File: src/rtl/scmi_db_pkg.sv
// scmi_db_pkg: shared FSM state type and default sizing for the SCMI doorbell interrupt arbiter.
package scmi_db_pkg;
  typedef enum logic [1:0] {IDLE, ISSUE, SERVICE} scmi_db_state_e;
  localparam int SCMI_DB_NUM_CH = 256;
  localparam int SCMI_DB_TIMEOUT_CYCLES = 1024;
endpackage

File: src/rtl/scmi_db_rr_pick.sv
// scmi_db_rr_pick: first set request at or above rr_ptr, wrapping around to bit 0.
module scmi_db_rr_pick #(
  parameter int NUM_CH = 256,
  parameter int IDW = $clog2(NUM_CH)
) (
  input  logic [NUM_CH-1:0] req,
  input  logic [IDW-1:0]    rr_ptr,
  output logic              valid,
  output logic [IDW-1:0]    id
);
  logic [NUM_CH-1:0] hi, src;
  always_comb begin
    hi = req & ({NUM_CH{1'b1}} << rr_ptr);
    src = (|hi) ? hi : req;
    valid = |req;
    id = '0;
    for (int i = NUM_CH - 1; i >= 0; i--) if (src[i]) id = IDW'(i);
  end
endmodule

File: src/rtl/scmi_db_irq_arbiter.sv
// scmi_db_irq_arbiter: latches doorbell edges and grants them round-robin, one at a time, to the core.
// Optional service watchdog is built when SCMI_DB_TIMEOUT_EN is defined.
module scmi_db_irq_arbiter
  import scmi_db_pkg::*;
#(
  parameter int NUM_CH = SCMI_DB_NUM_CH,
  parameter int IDW = $clog2(NUM_CH),
  parameter int TIMEOUT_CYCLES = SCMI_DB_TIMEOUT_CYCLES
) (
  input  logic              clk_i,
  input  logic              rst_ni,
  input  logic [NUM_CH-1:0] db_irq_i,
  input  logic [NUM_CH-1:0] ch_en_i,
  output logic              irq_o,
  output logic [IDW-1:0]    irq_id_o,
  input  logic              irq_ack_i,
  input  logic              done_i,
  output logic [NUM_CH-1:0] pending_o,
  output logic              busy_o,
  output logic              overrun_o,
  input  logic              ovr_clr_i,
  output logic              timeout_o
);
  scmi_db_state_e state, state_n;
  logic [NUM_CH-1:0] db_q, pending, edge_v, clr_v, elig;
  logic [IDW-1:0] rr_ptr, pick_id, next_ptr;
  logic pick_valid, ack_fire, svc_end, tmo_hit;
  assign edge_v = db_irq_i & ~db_q & ch_en_i;
  assign elig = pending & ch_en_i;
  assign ack_fire = state == ISSUE && irq_ack_i;
  assign clr_v = ack_fire ? {{(NUM_CH-1){1'b0}}, 1'b1} << irq_id_o : '0;
  assign svc_end = state == SERVICE && (done_i || tmo_hit);
  assign next_ptr = (irq_id_o == IDW'(NUM_CH - 1)) ? '0 : irq_id_o + 1'b1;
  assign pending_o = pending;
  assign busy_o = state != IDLE;
  assign irq_o = state == ISSUE;
  scmi_db_rr_pick #(.NUM_CH(NUM_CH), .IDW(IDW)) u_pick (
    .req    (elig),
    .rr_ptr (rr_ptr),
    .valid  (pick_valid),
    .id     (pick_id)
  );
  always_comb begin
    state_n = state;
    state_n = state == IDLE  ? (pick_valid ? ISSUE : IDLE) :
              state == ISSUE ? (irq_ack_i ? SERVICE : ISSUE) :
                               (svc_end ? IDLE : SERVICE);
  end
  // New edges are OR-ed in after the ack clear so a same-cycle edge keeps the bit set
  always_ff @(posedge clk_i or negedge rst_ni) begin
    if (!rst_ni) begin
      state <= IDLE;
      db_q <= '0;
      pending <= '0;
      overrun_o <= 1'b0;
      irq_id_o <= '0;
      rr_ptr <= '0;
    end else begin
      state <= state_n;
      db_q <= db_irq_i;
      pending <= (pending & ~clr_v) | edge_v;
      overrun_o <= (overrun_o & ~ovr_clr_i) | (|(edge_v & pending));
      if (state == IDLE && pick_valid) irq_id_o <= pick_id;
      if (svc_end) rr_ptr <= next_ptr;
    end
  end
`ifdef SCMI_DB_TIMEOUT_EN
  localparam int CW = $clog2(TIMEOUT_CYCLES);
  logic [CW-1:0] tmo_cnt;
  assign tmo_hit = state == SERVICE && tmo_cnt == CW'(TIMEOUT_CYCLES - 1) && !done_i;
  always_ff @(posedge clk_i or negedge rst_ni) begin
    if (!rst_ni) begin
      tmo_cnt <= '0;
      timeout_o <= 1'b0;
    end else begin
      tmo_cnt <= ack_fire ? '0 : (state == SERVICE ? tmo_cnt + 1'b1 : tmo_cnt);
      timeout_o <= tmo_hit;
    end
  end
`else
  assign tmo_hit = 1'b0;
  assign timeout_o = 1'b0;
`endif
endmodule

File: config.mk
export PLATFORM = ihp-sg13g2
export DESIGN_NAME = scmi_db_irq_arbiter
export DESIGN_NICKNAME = d
export VERILOG_FILES = /design/src/rtl/scmi_db_pkg.sv /design/src/rtl/scmi_db_rr_pick.sv /design/src/rtl/scmi_db_irq_arbiter.sv
export SDC_FILE = /design/constraint.sdc
export NUM_CORES = 2
export LEC_CHECK = 0
export BUFFER_PORTS_ARGS = -buffer_cell sg13g2_buf_2
export CAP_MARGIN = 15
export CORE_ASPECT_RATIO = 0.9
export CORE_MARGIN = 20
export CORE_UTILIZATION = 55
export DETAILED_ROUTE_END_ITERATION = 16
export PLACE_DENSITY = 0.82
export SYNTH_ARGS = -nofsm -noshare
export SYNTH_HDL_FRONTEND = slang
export SYNTH_SLANG_ARGS = --single-unit
File: constraint.sdc
create_clock -name clk_i -period 4.6 [get_ports clk_i]
set_clock_uncertainty 0.2 [all_clocks]
set_input_delay 0.46 -clock clk_i [delete_from_list [all_inputs] [get_ports clk_i]]
set_output_delay 0.46 -clock clk_i [all_outputs]
set_load 0.05 [all_outputs]
==> results_dict.tcl <==
set metrics [dict create \
    clkLatencyLatePin_ps 370 \
    criticalPathCategory "reg -> reg" \
    critical_path_start_type "register" \
    well_tap_cells 0 \
    grt_util_all_layers_pct 30.3 \
    routed_wl_mm 379 \
    synth.cell_area_um2 67400 \
    timing.critical_path.slowest_cell_delay_ps 300 \
    dp_slack_ps -130 \
    route.detailed.vias_per_inst 8.49 \
    global_route.overflow_total 0 \
    post_synth_xor_area_fraction_pct 0.129 \
    worst-path-buf-inv 7 \
    critical_path.max_fanout 8 \
    vdd.ir_drop.worst_mv 8.96 \
    totalPowerFinal_mw 14.5 \
    layout.cells.most_common_list "buf_2 (918), buf_1 (849), nand2_1 (776)" \
    clock_tree_from_tritoncts "done" \
    hold-worst-slack_ps 77.1 \
    required_ps 4610 \
    die-area_um2 152000 \
    synth-simple-area-share_pct 32.8 \
    static-leakage-power_nw 2820 \
    layout.cells.most_common "buf_2" \
    cts.path.max_buffers 3 \
    fp-row-count 87 \
    synth_compound_area_share_pct 18.4 \
    crit_end_category "register" \
    synth-seq-area-share_pct 38.6 \
    fmax_mhz 208 \
    die_w_um 409 \
    wl_per_cell_um 56.8 \
    place.detailed.hpwl_mm 299 \
    syn_nets 5409 \
    final_critical_path_setup_slack_ps -217 \
    fp.coreArea_um2 121000 \
    slew-limit-headroom_pct 59.2 \
    h-tree-depth 4 \
    timing_worst_slew_pin_value_ps 1020 \
    power-per-cell-area_nw_per_um2 166 \
    first_global_vias 49000 \
    initial_utilization_pct 55.6 \
    die-height_um 372 \
    synth.avg_cell_area_um2 13.8 \
    status "complete, but fails checks" \
    finish.instance_area_um2 87500 \
    design.portCount 785 \
    clk_pin_slew_ps 30 \
    grt_max_degree 17 \
    hp-class "in -> reg" \
    report.final.setup_viol 9 \
    final.min_clock_period_ps 4820 \
    drt.antenna.violating_nets 0 \
    dpl_cell_area_um2 77300 \
    max_slew_vio_count 0 \
    initialDrtViolationCount 11400 \
    cap_violations 0 \
    numPortBuffers 783 \
    critical-path-slowest-cell "o21ai_1" \
    total_via_count_after_detailed_routing 56600 \
    ys_types 37 \
    place.gp.congestion 0.983 \
    count_of_filler_cells_inserted_in_the_layout 5415 \
    critical-path-top-cell-by-count "o21ai_1" \
    ys_seq_elements 531 \
    grt_first_pass_wirelength_mm 482 \
    ys_warn_count 1 \
    antenna_found_initial 2 \
    drt_first_pass_iters 17 \
    largest_family_of_logic_cells_by_synthesized_area "simple AND/OR/NAND/NOR gates" \
    post_synth_mux_area_share_pct 0.0808 \
    clock-sinks 531 \
    final_layout_size_suffix_gt1_share_pct 17.3 \
    failed_checks "fanout limit, setup timing" \
    final_util_pct 72.2 \
    finish.net_count 7171 \
    final_hold_viol_count 0 \
    fin_crit_sh_pct 105 \
    gate_count_post_synth 4892 \
    cts_root_buf "buf_16" \
    worst_ep_arrival_time_ps 4830 \
    fanout_violations 1 \
    cpLargestDelayFamily "compound AO/OA/AOI/OAI gates" \
    worstPathCellList "buf_1 > nand2_1 > buf_2 > o21ai_1 > o21ai_1 > a221oi_1 > nand4_1 > or4_1 > or2_1 > buf_2 > buf_8 > buf_1 > o21ai_1 > a22oi_1 > nand4_1 > buf_1 > a21o_1 > a21oi_1 > o21ai_1 > buf_4 > nand4_1 > a221oi_1 > o21ai_1" \
    drc_markers 0 \
    num_cts_buffers 84 \
    areaGrowthSynthToFinish_pct 29.8 \
]
==> cells in the mapped netlist <==
library cell | count | share of area, %
or2_1 | 48 | 0.65
a22oi_1 | 120 | 1.9
xor2_1 | 3 | 0.065
nand3b_1 | 197 | 3.7
nor2b_1 | 89 | 1.2
buf_8 | 66 | 2.3
nor4_2 | 15 | 0.48
inv_1 | 172 | 1.4
buf_4 | 51 | 1.1
nand4_1 | 218 | 3.5
and4_1 | 27 | 0.58
mux2_1 | 3 | 0.081
nor4_1 | 96 | 1.6
a21o_1 | 75 | 1.4
buf_1 | 309 | 3.3
nor2_2 | 5 | 0.081
a21oi_2 | 10 | 0.22
or3_1 | 20 | 0.38
tielo | 1 | 0.011
buf_16 | 14 | 0.94
or4_1 | 29 | 0.62
buf_2 | 67 | 0.90
xnor2_1 | 3 | 0.065
nand3_1 | 177 | 2.4
and3_2 | 1 | 0.019
a221oi_1 | 92 | 2.0
nand2_1 | 777 | 8.4
dfrbpq_1 | 531 | 39
o21ai_1 | 679 | 9.1
and2_1 | 227 | 3.1
nand2b_1 | 120 | 1.6
nor2_1 | 231 | 2.5
nor3_1 | 108 | 1.5
and3_1 | 29 | 0.55
nand2_2 | 7 | 0.11
a21oi_1 | 274 | 3.7
a21o_2 | 1 | 0.022
==> path summary, 6_finish.rpt <==
path / startpoint / to / slack, ps / cells past startpoint
max: rr_ptr[3] / irq_id_o[3] / -220 / 23
min: done_i / state[1] / 80 / 2
max reg2reg: rr_ptr[3] / irq_id_o[3] / -220 / 23
min reg2reg: db_q[9] / pending_o[9] / 80 / 1
max in group asynchronous: rst_ni / pending_o[192] / 2520 / 6
min in group asynchronous: rst_ni / db_q[149] / 430 / 2
==> power by group <==
group	total (mW)	switching, mW	internal (mW)
Clock	4.77	1.68	3.09
Sequential	6.18	0.107	6.07
Combinational	3.60	2.52	1.08
==> flip-flops by register name, summed over array words and instances, names as in the netlist <==
| signal | cells |
|---|---|
| pending_o | 256 |
| irq_id_o | 8 |
| db_q | 256 |
| overrun_o | 1 |
| state | 2 |
| rr_ptr | 8 |
==> cell type report <==
type	count	area, um^2	area share (%)
Clock buffer	98	4450	5.08
Sequential cell	531	26000	29.7
Tie cell	1	7.26	0.00830
Inverter	172	936	1.07
Timing Repair Buffer	2183	21400	24.4
Multi-Input combinational cell	3681	34700	39.7
Antenna cell	3	16.3	0.0187
==> stage by stage <==
step,setup TNS (ps),std cells
global placement,-80.3,6207
CTS,0,6568
detailed placement,-130,6207
finish,-959,6669
global route,-90.5,6669
floorplan,0,4892
==> kinds of logic after synthesis <==
logic type             after synthesis
multiplexers                         3
buffers and inverters              679
AO/OA/AOI/OAI                     1251
XOR/XNOR                             6
other                                1
AND/OR/NAND/NOR                   2421
flip-flops                         531
==> layer usage <==
layer / track usage (%) / routed length [um] / vias to the layer above
Metal5: 7.86 / 39600 / -
Metal4: 13.2 / 81600 / 2527
Metal3: 45.0 / 141000 / 8104
Metal1: - / - / 21100
Metal2: 56.8 / 117000 / 24900
==> what timing repair did <==
item,CTS,global route
cloned,0,0
pin swaps,0,21
setup buffers,0,32
resized for setup,3,27
endpoints found under the hold margin,263,65
setup endpoints to repair,1,9
hold buffers,263,66
No activity file was read; power rests on OpenSTA's default activity.
